**config.mk**
```make
export PLATFORM = ihp-sg13g2
export DESIGN_NAME = cs_address_sequencer
export DESIGN_NICKNAME = d
export VERILOG_FILES = /design/src/rtl/cs_seq_pkg.sv /design/src/rtl/cs_next_address_mux.sv /design/src/rtl/cs_address_sequencer.sv
export SDC_FILE = /design/constraint.sdc
export NUM_CORES = 1
export LEC_CHECK = 0
export BUFFER_PORTS_ARGS = -buffer_cell sg13g2_buf_2
export CORE_MARGIN = 20
export CORE_UTILIZATION = 30
export DETAILED_ROUTE_END_ITERATION = 10
export MAX_ROUTING_LAYER = Metal4
export PLACE_DENSITY_LB_ADDON = 0.05
export SLEW_MARGIN = 10
export SYNTH_ARGS = -nofsm -noshare
export SYNTH_HDL_FRONTEND = slang
export SYNTH_SLANG_ARGS = --single-unit
```
**constraint.sdc**
```tcl
create_clock -name CS_ADDRESS_SEQUENCER_CLOCK_50 -period 1.4 [get_ports CS_ADDRESS_SEQUENCER_CLOCK_50]
set_clock_uncertainty 0.2 [all_clocks]
set_input_delay 0.28 -clock CS_ADDRESS_SEQUENCER_CLOCK_50 [delete_from_list [all_inputs] [get_ports CS_ADDRESS_SEQUENCER_CLOCK_50]]
set_output_delay 0.28 -clock CS_ADDRESS_SEQUENCER_CLOCK_50 [all_outputs]
set_load 0.02 [all_outputs]
```
**src/rtl/cs_seq_pkg.sv**
```systemverilog
// Shared encodings for the microprogram address sequencer: COND field codes,
// FSM states, control-store address width and the DECODE address builder.
package cs_seq_pkg;

    localparam int unsigned CSA_W = 11;

    typedef enum logic [2:0] {
        COND_NEXT   = 3'b000,
        COND_N      = 3'b001,
        COND_Z      = 3'b010,
        COND_V      = 3'b011,
        COND_C      = 3'b100,
        COND_IR13   = 3'b101,
        COND_JUMP   = 3'b110,
        COND_DECODE = 3'b111
    } cond_e;

    typedef enum logic [1:0] {
        ST_IDLE     = 2'b00,
        ST_RUN      = 2'b01,
        ST_WAIT_MEM = 2'b10
    } state_e;

    // Opcode dispatch: op[1:0] and op3[5:0] pick a 4-word slot in the upper half of the store.
    function automatic logic [CSA_W-1:0] decode_addr(input logic [31:0] ir);
        return {1'b1, ir[31:30], ir[24:19], 2'b00};
    endfunction

endpackage

```
**src/rtl/cs_next_address_mux.sv**
```systemverilog
// Combinational next-address selection from the microword COND field, PSR flags
// and instruction register.
module cs_next_address_mux
    import cs_seq_pkg::*;
(
    input  logic [2:0]       cond,
    input  logic [CSA_W-1:0] jump_addr,
    input  logic [CSA_W-1:0] csa,
    input  logic [3:0]       flags,
    input  logic [31:0]      ir,
    output logic [CSA_W-1:0] next_addr
);

    logic [CSA_W-1:0] csa_inc;
    logic             flag_n, flag_z, flag_v, flag_c;
    logic             unused_ir;

    assign csa_inc = csa + CSA_W'(1);
    assign {flag_n, flag_z, flag_v, flag_c} = flags;
    assign unused_ir = ^{ir[29:25], ir[18:14], ir[12:0]};

    always_comb begin
        next_addr = csa_inc;
        unique case (cond)
            COND_NEXT:   next_addr = csa_inc;
            COND_N:      next_addr = flag_n ? jump_addr : csa_inc;
            COND_Z:      next_addr = flag_z ? jump_addr : csa_inc;
            COND_V:      next_addr = flag_v ? jump_addr : csa_inc;
            COND_C:      next_addr = flag_c ? jump_addr : csa_inc;
            COND_IR13:   next_addr = ir[13] ? jump_addr : csa_inc;
            COND_JUMP:   next_addr = jump_addr;
            COND_DECODE: next_addr = decode_addr(ir);
            default:     next_addr = csa_inc;
        endcase
    end

endmodule

```
**src/rtl/cs_address_sequencer.sv**
```systemverilog
// Microprogram sequencer: holds the control-store address, stalls on memory
// accesses and strobes ADVANCE. Optional trap entry via CS_ADDRESS_SEQUENCER_TRAP_EN.
module cs_address_sequencer
    import cs_seq_pkg::*;
#(
    parameter int unsigned               CSA_DATAWIDTH = CSA_W,
    parameter logic [CSA_DATAWIDTH-1:0]  TRAP_VECTOR   = 11'h7F0
) (
    input  logic                     CS_ADDRESS_SEQUENCER_CLOCK_50,
    input  logic                     CS_ADDRESS_SEQUENCER_RESET_InLow,
    input  logic                     CS_ADDRESS_SEQUENCER_START,
    input  logic [2:0]               CS_ADDRESS_SEQUENCER_COND_InBus,
    input  logic [CSA_DATAWIDTH-1:0] CS_ADDRESS_SEQUENCER_JUMPADDR_InBus,
    input  logic                     CS_ADDRESS_SEQUENCER_RD,
    input  logic                     CS_ADDRESS_SEQUENCER_WR,
    input  logic                     CS_ADDRESS_SEQUENCER_MEM_ACK,
    input  logic [3:0]               CS_ADDRESS_SEQUENCER_FLAGS_InBus,
    input  logic [31:0]              CS_ADDRESS_SEQUENCER_IR_InBus,
`ifdef CS_ADDRESS_SEQUENCER_TRAP_EN
    input  logic                     CS_ADDRESS_SEQUENCER_TRAP_REQ,
`endif
    output logic [CSA_DATAWIDTH-1:0] CS_ADDRESS_SEQUENCER_CSAddress_OutBus,
    output logic                     CS_ADDRESS_SEQUENCER_MEM_REQ,
    output logic                     CS_ADDRESS_SEQUENCER_ADVANCE
`ifdef CS_ADDRESS_SEQUENCER_TRAP_EN
    ,
    output logic                     CS_ADDRESS_SEQUENCER_TRAP_ACK
`endif
);

    logic                     clk;
    logic                     rst_n;
    logic                     mem_rw;
    logic                     mem_ack;
    logic                     mem_req;
    logic                     advance;
    state_e                   state;
    logic [CSA_DATAWIDTH-1:0] csa;
    logic [CSA_DATAWIDTH-1:0] mux_next;
    logic [CSA_DATAWIDTH-1:0] next_addr;

    assign clk     = CS_ADDRESS_SEQUENCER_CLOCK_50;
    assign rst_n   = CS_ADDRESS_SEQUENCER_RESET_InLow;
    assign mem_rw  = CS_ADDRESS_SEQUENCER_RD | CS_ADDRESS_SEQUENCER_WR;
    assign mem_ack = CS_ADDRESS_SEQUENCER_MEM_ACK;

    cs_next_address_mux u_next_mux (
        .cond      (CS_ADDRESS_SEQUENCER_COND_InBus),
        .jump_addr (CS_ADDRESS_SEQUENCER_JUMPADDR_InBus),
        .csa       (csa),
        .flags     (CS_ADDRESS_SEQUENCER_FLAGS_InBus),
        .ir        (CS_ADDRESS_SEQUENCER_IR_InBus),
        .next_addr (mux_next)
    );

`ifdef CS_ADDRESS_SEQUENCER_TRAP_EN
    logic trap_take;

    // Traps are only taken at an instruction boundary, i.e. a completing DECODE microword.
    assign trap_take = advance && CS_ADDRESS_SEQUENCER_TRAP_REQ
                       && (CS_ADDRESS_SEQUENCER_COND_InBus == COND_DECODE);
    assign next_addr = trap_take ? TRAP_VECTOR : mux_next;
    assign CS_ADDRESS_SEQUENCER_TRAP_ACK = trap_take;
`else
    logic [CSA_DATAWIDTH-1:0] unused_trap_vector;

    assign unused_trap_vector = TRAP_VECTOR;
    assign next_addr = mux_next;
`endif

    always_comb begin
        mem_req = 1'b0;
        advance = 1'b0;
        unique case (state)
            ST_RUN: begin
                mem_req = mem_rw;
                advance = !mem_rw || mem_ack;
            end
            ST_WAIT_MEM: begin
                mem_req = 1'b1;
                advance = mem_ack;
            end
            default: begin
                mem_req = 1'b0;
                advance = 1'b0;
            end
        endcase
    end

    always_ff @(posedge clk) begin
        if (!rst_n) begin
            state <= ST_IDLE;
            csa   <= '0;
        end else begin
            unique case (state)
                ST_IDLE: begin
                    if (CS_ADDRESS_SEQUENCER_START) begin
                        state <= ST_RUN;
                    end
                end
                ST_RUN: begin
                    if (advance) begin
                        csa <= next_addr;
                    end else begin
                        state <= ST_WAIT_MEM;
                    end
                end
                ST_WAIT_MEM: begin
                    if (advance) begin
                        csa   <= next_addr;
                        state <= ST_RUN;
                    end
                end
                default: begin
                    state <= ST_IDLE;
                    csa   <= '0;
                end
            endcase
        end
    end

    assign CS_ADDRESS_SEQUENCER_CSAddress_OutBus = csa;
    assign CS_ADDRESS_SEQUENCER_MEM_REQ          = mem_req;
    assign CS_ADDRESS_SEQUENCER_ADVANCE          = advance;

endmodule

```
==> impl_metrics.json, run 1 <==
{
  "tritoncts": "built",
  "fp.dieW_um": 124,
  "power_density_nw_per_um2": 311,
  "peakVddDrop_mv": 2.76,
  "drt_iter0_markers": 60,
  "synthCells": 159,
  "drv_fanout": 0,
  "cap_violations": 0,
  "crit_type": "input pin to flop",
  "clockPowerShare_pct": 17.6,
  "syn_avg_cell_area_um2": 13.2,
  "dp_hpwl_um": 4970,
  "wl_um": 5810,
  "p_int_mw": 0.720,
  "final_max_slew_viol_count": 0,
  "fin_ws_ns": 0.0636,
  "synth.yosys.warnings": 1,
  "tns_ns": 0,
  "io_pins": 69,
  "finalCritPeriodShare_pct": 95.5,
  "overflow": 0,
  "viasPerCell": 5.32,
  "worstSkewPairLatency_ns": 0.18,
  "clk_pin_slew_ns": 0.05,
  "yosys.area.top_type_share_pct": 30.4,
  "cts-root-buf": "buf_4",
  "rsz0062_at_grt": "true",
  "drc_errors": 0,
  "core_um2": 6590,
  "postRouteAntennaNets": 0,
  "outcome": "finished, final reports clean",
  "final_hold_viol_count": 0,
  "seqPwrFrac_pct": 57.1,
  "cts_buffers": 3,
  "maxSlewHeadroom_pct": 91.7,
  "initial_utilization_pct": 31.8,
  "syn_area_um2": 2100,
  "worst_pin_slew_ns": 0.208,
  "fmax_mhz": 748,
  "fin_area_um2": 2990,
  "grt_pass1_wl_um": 9240,
  "antenna_cells": 0,
  "synth_area_leaders": "dfrbpq_1 30%, a221oi_1 6.9%, nand2_1 5.5%",
  "min_path_type": "input pin to flop",
  "fin_crit_ns": 1.34,
  "die_h_um": 124,
  "crit_required_ns": 1.24,
  "grt_max_degree": 9,
  "syn_to_final_growth_pct": 42.7,
  "cts_buffer_depth": 2,
  "switching_share_pct": 22.7,
  "io_buffers": 45,
  "ctsHoldBuffers": 0,
  "worstPathArrival_ns": 1.17,
  "wl_per_cell_um": 22.2,
  "grtUsageTotal_pct": 7.42,
  "synth_seq_cells": 13,
  "numClockSinks": 13,
  "dp_slack_ns": -0.172,
  "synth_top_area_cell": "dfrbpq_1",
  "setup_viol": 0,
  "grt_pass1_vias": 1488,
  "comb_power_share_pct": 25.3,
  "cts_max_level": 1,
  "p_switching_mw": 0.211,
  "totalPowerFinal_mw": 0.931,
  "synth_seq_area_share_pct": 30.4,
  "critPathLaunchType": "input pin",
  "die_area_um2": 15300,
  "drive_gt1_share_pct": 26.7,
  "cp-end-kind": "flop",
  "worstPathMaxFanout": 3,
  "synth_cell_types": 30,
  "final_util_pct": 45.4,
  "antenna_found_initial": 0,
  "dpl_cell_area_um2": 2870,
  "tap_cells": 0,
  "nets": 319,
  "num_rows": 21,
  "drtPass1Iterations": 4,
  "num_vias": 1394,
  "place_congestion": 0.656,
  "p_leak_nw": 235
}
-- through the flow --
step | std cells | hold slack (ns)
global placement | 254 | 0.141
detailed placement | 254 | 0.149
finish | 262 | 0.100
global route | 262 | 0.0967
floorplan | 171 | 0.146
CTS | 258 | 0.0939
-- Yosys cell counts, drive strengths merged --
library cell,number
nor3,7
a21oi,9
xnor2,2
mux2,2
nand2b,8
a22oi,10
nand2,16
nor2,8
tiehi,1
nand4,2
a21o,4
xor2,4
dfrbpq,13
or2,3
o21ai,11
nand3,8
a221oi,10
buf,4
nor2b,8
and4,1
nor4,3
inv,14
and3,1
and2,10
-- final timing paths --
kind	from	endpoint	slack, ns	cells past startpoint
setup reg to reg	CS_ADDRESS_SEQUENCER_CSAddress_OutBus[2]$_SDFFE_PN0P_	CS_ADDRESS_SEQUENCER_CSAddress_OutBus[7]$_SDFFE_PN0P_	0.08	6
hold / removal	CS_ADDRESS_SEQUENCER_RESET_InLow	state[1]$_SDFFE_PN0P_	0.10	2
setup / recovery	CS_ADDRESS_SEQUENCER_COND_InBus[0]	CS_ADDRESS_SEQUENCER_CSAddress_OutBus[7]$_SDFFE_PN0P_	0.06	8
hold reg to reg	CS_ADDRESS_SEQUENCER_CSAddress_OutBus[2]$_SDFFE_PN0P_	CS_ADDRESS_SEQUENCER_CSAddress_OutBus[2]$_SDFFE_PN0P_	0.15	2
-- cell type report --
class | instances | area [um2]
timing repair buffer | 91 | 813
sequential | 13 | 642
inverter | 14 | 76.2
fill | 441 | 3600
clock buffer | 3 | 43.5
tie | 13 | 94.3
clock inverter | 1 | 5.44
multi-input combinational | 127 | 1320
-- power by group through the flow --
stage	Clock (mW)	Sequential (mW)	Combinational (mW)
finish	0.164	0.532	0.236
global route	0.187	0.532	0.263
CTS	0.175	0.530	0.230
detailed placement	0	0.538	0.229
global placement	0	0.538	0.225
floorplan	0	0.546	0.111
-- sequential cells by signal, indices dropped and copies added (netlist names) --
name and flops:
CS_ADDRESS_SEQUENCER_CSAddress_OutBus 11, state 2
-- repair_timing --
item,in CTS,in global routing
resized for setup,2,8
pin swaps,0,5
endpoints found under the setup margin,2,10
setup buffers,0,4
-- cell usage in the layout, fill, tap and decap left out, types with 4 or more instances in the layout --
cell type and count:
nand2b_1 8, nand2_1 15, xor2_1 4, tiehi 13
a21o_1 4, nor3_1 5, buf_2 49, buf_4 5
inv_1 15, a221oi_1 10, nor2b_1 7, nand3_1 8
a22oi_1 10, buf_1 37, dfrbpq_1 10, nor2_1 5
a21oi_1 8, o21ai_1 11, and2_1 10
-- routing by layer --
metal	share of wire [%]	vias up	wire length, um	track usage (%)
Metal1	-	771	-	-
Metal2	52	599	3020	12.9
Metal3	46	24	2690	8.75
Metal4	1.6	0	91	0.122
Metal5	0	-	0	-
-- worst max-delay path, cell delays in order --
cell and delay [ns]:
buf_8 0.05, mux2_1 0.15, a221oi_1 0.21, a21oi_2 0.10, buf_2 0.10, buf_1 0.06, a21o_1 0.10, a221oi_1 0.12
-- logic make-up (layout without fill, tap and decap cells) --
kind of cell           Yosys count  count (layout)  share of synthesized area [%]
AO/OA/AOI/OAI                   44              44                           23.4
XOR/XNOR                         6               6                           4.16
flip-flops                      13              13                           30.4
multiplexers                     2               2                           1.73
buffers and inverters           18             109                           7.62
other                            1              13                          0.346
AND/OR/NAND/NOR                 75              75                           32.3
Note: power is estimated with default switching activity, not from simulation.
==> run 2, diff against run 1 <==
ABC_AREA = 1   (was unset)
==> impl_metrics.json, run 2 <==
{
  "outcome": "finished with violations",
  "violations": "setup timing",
  "final_common_cell": "buf_2",
  "core_um2": 6170,
  "cts_buffer_depth": 2,
  "largest_reg_flops": 11,
  "tap_cells": 0,
  "wl_per_cell_um": 21.2,
  "overflow": 0,
  "fp.dieW_um": 122,
  "peakVddDrop_mv": 9.10,
  "p_leak_nw": 209,
  "cp-end-kind": "flop",
  "wl_metal3_um": 2440,
  "cap_violations": 0,
  "antenna_cells": 0,
  "fin_crit_ns": 1.43,
  "synth.yosys.warnings": 1,
  "wl_um": 5910,
  "die_area_um2": 14900,
  "nets": 336,
  "final_max_slew_viol_count": 0,
  "crit_required_ns": 1.25,
  "rsz0062_at_grt": "true",
  "synthCells": 173,
  "crit_type": "flop to flop",
  "drt_iter0_markers": 91,
  "grt_pass1_wl_um": 8920,
  "cts_max_level": 1,
  "worst_pin_slew_ns": 0.175,
  "drtPass1Iterations": 4,
  "grtUsageTotal_pct": 7.54,
  "antenna_found_initial": 0,
  "yosys.area_share.xor_xnor_pct": 2.88,
  "num_rows": 20,
  "synth_area_leaders": "dfrbpq_1 32%, nand2_1 17%, a21oi_1 7.2%",
  "syn_avg_cell_area_um2": 11.7,
  "drv_fanout": 0,
  "yosys.area.top_type_share_pct": 31.6,
  "fmax_mhz": 700,
  "ctsHoldBuffers": 0,
  "yosys.area_share.simple_pct": 39.7,
  "path_cells": "nand2_2, nor3_2, nand4_1, nor3_2, buf_2, nand2_2, nand2_1, nand3_1, nand2_1, nand2_2, a21oi_2",
  "final_util_pct": 47.9,
  "die_h_um": 122,
  "final_cell_mix": "53 x buf_2, 42 x nand2_1, 40 x buf_1",
  "fill_cells": 407,
  "synth_seq_cells": 13,
  "wl_metal4_um": 152,
  "numClockSinks": 13,
  "cpPeakStageDelay_ns": 0.20,
  "wl_metal2_um": 3320,
  "synth_comb_area_leader": "simple AND/OR/NAND/NOR gates",
  "critPathLaunchType": "flop",
  "fin_ws_ns": -0.0278,
  "worstPathMaxFanout": 2,
  "drc_errors": 0,
  "synth_top_area_cell": "dfrbpq_1",
  "maxSlewHeadroom_pct": 93.0,
  "tns_ns": -0.0278,
  "worstPathArrival_ns": 1.28,
  "grt_pass1_vias": 1455,
  "min_path_type": "input pin to flop",
  "synthMuxAreaShare_pct": 0,
  "crit_top_cell": "nand2_2",
  "postRouteAntennaNets": 0,
  "synth_seq_area_share_pct": 31.6,
  "synthTopCellsByCount": "46 x nand2_1, 20 x inv_1, 17 x nor2_1",
  "yosysMostFrequentCell": "nand2_1",
  "clk_pin_slew_ns": 0.05,
  "path_buf_inv": 1,
  "power_density_nw_per_um2": 317,
  "cts_buffers": 3,
  "place_congestion": 0.637,
  "worstSkewPairLatency_ns": 0.18,
  "syn_to_final_growth_pct": 46.4,
  "tritoncts": "built",
  "synth_cell_types": 29,
  "syn_area_um2": 2020,
  "drive_gt1_share_pct": 33.3,
  "synth_compound_area_share_pct": 16.4,
  "dp_hpwl_um": 4790,
  "grt_max_degree": 9,
  "cts-root-buf": "buf_4",
  "setup_viol": 1,
  "num_vias": 1436,
  "io_pins": 69,
  "synth-main-ff-cell": "dfrbpq_1",
  "viasPerCell": 5.15,
  "cp_top_family": "simple AND/OR/NAND/NOR gates",
  "finalCritPeriodShare_pct": 102,
  "io_buffers": 45,
  "critPathSlowestCell": "dfrbpq_2",
  "final_hold_viol_count": 0,
  "dp_slack_ns": -0.222,
  "initial_utilization_pct": 32.7
}
[run 2: kinds of logic (layout without fill, tap and decap cells)]
kind of cell	Yosys count	after routing
other	1	13
AOI/OAI and AO/OA	34	34
DFF	13	13
buffers and inverters	26	120
xor gates and xnor gates	4	4
and+or+nand+nor	95	95
[run 2: through the flow]
| stage | instances | power, mW | cell area (um2) | hold slack [ns] |
|---|---|---|---|---|
| 2_1_floorplan | 185 | 0.659 | 2110 | 0.124 |
| 3_3_place_gp | 268 | 0.747 | 2770 | 0.110 |
| 3_5_place_dp | 268 | 0.752 | 2770 | 0.117 |
| 4_1_cts | 272 | 0.928 | 2830 | 0.0948 |
| 5_1_grt | 279 | 0.988 | 2950 | 0.0959 |
| 6_report | 279 | 0.936 | 2950 | 0.103 |
[run 2: final timing paths]
kind,startpoint,endpoint,slack [ns],cells past startpoint
min reg2reg,CS_ADDRESS_SEQUENCER_CSAddress_OutBus[8]$_SDFFE_PN0P_,CS_ADDRESS_SEQUENCER_CSAddress_OutBus[8]$_SDFFE_PN0P_,0.13,2
min,CS_ADDRESS_SEQUENCER_START,state[0]$_SDFFE_PN0P_,0.10,3
max reg2reg,CS_ADDRESS_SEQUENCER_CSAddress_OutBus[1]$_SDFFE_PN0P_,CS_ADDRESS_SEQUENCER_CSAddress_OutBus[10]$_SDFFE_PN0P_,-0.03,11
max,CS_ADDRESS_SEQUENCER_CSAddress_OutBus[1]$_SDFFE_PN0P_,CS_ADDRESS_SEQUENCER_CSAddress_OutBus[10]$_SDFFE_PN0P_,-0.03,11
[run 2: timing repair]
item,CTS,global route
gates resized for setup,4,24
cloned,0,0
hold endpoints to repair,0,0
pin swaps,2,8
endpoints found under the setup margin,11,12
setup buffers,0,8
[run 2: power breakdown]
part           internal, mW  switching (mW)
sequential            0.524         0.00767
clock                0.0814          0.0867
combinational         0.103           0.134
total                 0.708           0.228
[run 2: area by class of cell]
type                    count  area (um2)  share of cell area, %
clock inverters             1        5.44                  0.184
repair buffers             94         786                   26.6
multi-input cells         133        1240                   42.1
clock buffers               3        43.5                   1.47
inverters                  22         136                   4.61
flip-flops and latches     13         646                   21.9
tie cells                  13        94.3                   3.19
[run 2: routing by layer]
metal   GRT usage (%)  part of all wire, %
Metal2           14.1                   56
Metal3           8.16                   41
Metal4          0.163                  2.6
Metal5              -                    0
[run 2: tightest hold or removal path: cells and delay by family]
kind / cells / cell delay, ns
and+or+nand+nor: 2 / 0.11
buffers and inverters: 1 / 0.06
==> run 3, diff against run 2 <==
BUFFER_PORTS_ARGS = unset   (was -buffer_cell sg13g2_buf_2)
DONT_BUFFER_PORTS = 1   (was unset)
clock period = 1.6 ns   (was 1.4 ns; I/O delays follow)
==> impl_metrics.json, run 3 (synthesized netlist as in run 2, its figures left out) <==
{
  "outcome": "finished, final reports clean",
  "core_um2": 6170,
  "final_cell_mix": "46 x nand2_1, 21 x inv_1, 17 x nor2_1",
  "crit_type": "flop to output pin",
  "hold_depth": 2,
  "rsz0062_at_grt": "false",
  "crit_required_ns": 1.08,
  "fp.dieW_um": 122,
  "drive_gt1_share_pct": 8.87,
  "switching_share_pct": 23.0,
  "worstPathArrival_ns": 0.95,
  "multi_input_area_um2": 1190,
  "overflow": 0,
  "drc_errors": 0,
  "final_max_slew_viol_count": 0,
  "peakVddDrop_mv": 2.15,
  "min_path_type": "input pin to flop",
  "num_rows": 20,
  "dp_hpwl_um": 4240,
  "grt_pass1_wl_um": 7530,
  "setup_viol": 0,
  "cts_resized": 0,
  "die_area_um2": 14900,
  "worstPathMaxFanout": 7,
  "worst_pin_slew_ns": 0.218,
  "viasPerCell": 5.69,
  "r2r_slack_ns": 0.15,
  "initial_utilization_pct": 32.7,
  "rr_worst_depth": 10,
  "totalPowerFinal_mw": 0.750,
  "power_density_nw_per_um2": 334,
  "largest_reg_flops": 11,
  "cts-root-buf": "buf_4",
  "finalCritPeriodShare_pct": 91.7,
  "dpl_cell_area_um2": 2200,
  "seqPwrFrac_pct": 62.2,
  "drv_fanout": 0,
  "grt_pass1_vias": 1224,
  "worstSkewPairLatency_ns": 0.18,
  "fin_area_um2": 2240,
  "ctsHoldBuffers": 0,
  "grtUsageTotal_pct": 6.55,
  "worstReg2RegEnd": "CS_ADDRESS_SEQUENCER_CSAddress_OutBus[9]$_SDFFE_PN0P_",
  "tap_cells": 0,
  "fmax_mhz": 682,
  "place_congestion": 0.611,
  "drtPass1Iterations": 4,
  "cap_violations": 0,
  "maxSlewHeadroom_pct": 91.3,
  "min_to": "state[0]$_SDFFE_PN0P_",
  "nets": 260,
  "placed_cells": 199,
  "antenna_found_initial": 0,
  "fill_cells": 429,
  "cts_setup_buffers": 0,
  "critPathLaunchType": "flop",
  "postRouteAntennaNets": 0,
  "p_int_mw": 0.577,
  "io_pins": 69,
  "fin_cells": 203,
  "drt_iter0_markers": 17,
  "numClockSinks": 13,
  "cts_buffers": 3,
  "antenna_cells": 0,
  "tritoncts": "built",
  "seq_area_um2": 637,
  "clockPowerShare_pct": 19.7,
  "r2r_start": "CS_ADDRESS_SEQUENCER_CSAddress_OutBus[1]$_SDFFE_PN0P_",
  "p_leak_nw": 247,
  "wl_um": 4950,
  "grt_max_degree": 9,
  "p_switching_mw": 0.173,
  "tns_ns": 0,
  "num_vias": 1156,
  "die_h_um": 122,
  "fin_crit_ns": 1.47,
  "clk_pin_slew_ns": 0.05,
  "cts_max_level": 1,
  "cp-end-kind": "output pin",
  "wl_per_cell_um": 24.4,
  "comb_power_share_pct": 18.1,
  "worst_hold_slack_ns": 0.0696,
  "final_hold_viol_count": 0,
  "syn_to_final_growth_pct": 11.2,
  "io_buffers": 0,
  "cts_buffer_depth": 2,
  "final_common_cell": "nand2_1",
  "min-delay-start": "CS_ADDRESS_SEQUENCER_START"
}
run 3: changes by cell type in the layout (fill, tap and decap cells not counted), sizes merged:
cell	previous run	this run
buf	97	21
run 3: metrics by stage:
step                      setup slack, ns  utilization, %
after floorplan                     0.153               -
after global placement             0.0275            35.6
after detailed placement           0.0276            35.6
after CTS                           0.110            36.4
after global routing               0.0142            36.4
final                               0.133            36.4
run 3: worst max-delay path, cell delays in order, from the launching register on:
cell and delay (ns):
dfrbpq_1 0.20, inv_1 0.05, nor2_1 0.08, nor2_1 0.10, nor3_1 0.15, buf_2 0.19
run 3: routing by layer:
layer   GRT usage, %  wire length [um]  vias to the layer above
Metal1             -                 -                      619
Metal2          11.2              2520                      529
Metal3          7.97              2380                        8
Metal4             0                41                        0
Metal5             -                 0                        -
run 3: power groups by stage:
stage                     registers (mW)  clock network (mW)  logic [mW]
after floorplan                    0.477                   0      0.0986
after global placement             0.474                   0       0.136
after detailed placement           0.474                   0       0.136
after CTS                          0.466               0.158       0.137
after global routing               0.467               0.167       0.155
final                              0.466               0.148       0.136
run 3: worst max path at each step:
| stage | depth (start not counted) | to | from | slack, ns |
|---|---|---|---|---|
| floorplan | 10 | CS_ADDRESS_SEQUENCER_CSAddress_OutBus[9]$_SDFFE_PN0P_ | CS_ADDRESS_SEQUENCER_CSAddress_OutBus[0]$_SDFFE_PN0P_ | 0.15 |
| global placement | 14 | CS_ADDRESS_SEQUENCER_CSAddress_OutBus[9]$_SDFFE_PN0P_ | CS_ADDRESS_SEQUENCER_COND_InBus[2] | 0.03 |
| detailed placement | 13 | CS_ADDRESS_SEQUENCER_CSAddress_OutBus[6]$_SDFFE_PN0P_ | CS_ADDRESS_SEQUENCER_COND_InBus[2] | 0.03 |
| CTS | 5 | CS_ADDRESS_SEQUENCER_ADVANCE | state[0]$_SDFFE_PN0P_ | 0.11 |
| global route | 5 | CS_ADDRESS_SEQUENCER_ADVANCE | state[0]$_SDFFE_PN0P_ | 0.01 |
| finish | 5 | CS_ADDRESS_SEQUENCER_ADVANCE | state[0]$_SDFFE_PN0P_ | 0.13 |
run 3: cell type report:
| cell class | count | share of cell area [%] |
|---|---|---|
| multi-input cells | 133 | 53.0 |
| clock inverters | 1 | 0.243 |
| inverters | 22 | 5.50 |
| tie cells | 13 | 4.20 |
| flip-flops and latches | 13 | 28.4 |
| clock buffers | 3 | 1.94 |
| repair buffers | 18 | 6.71 |
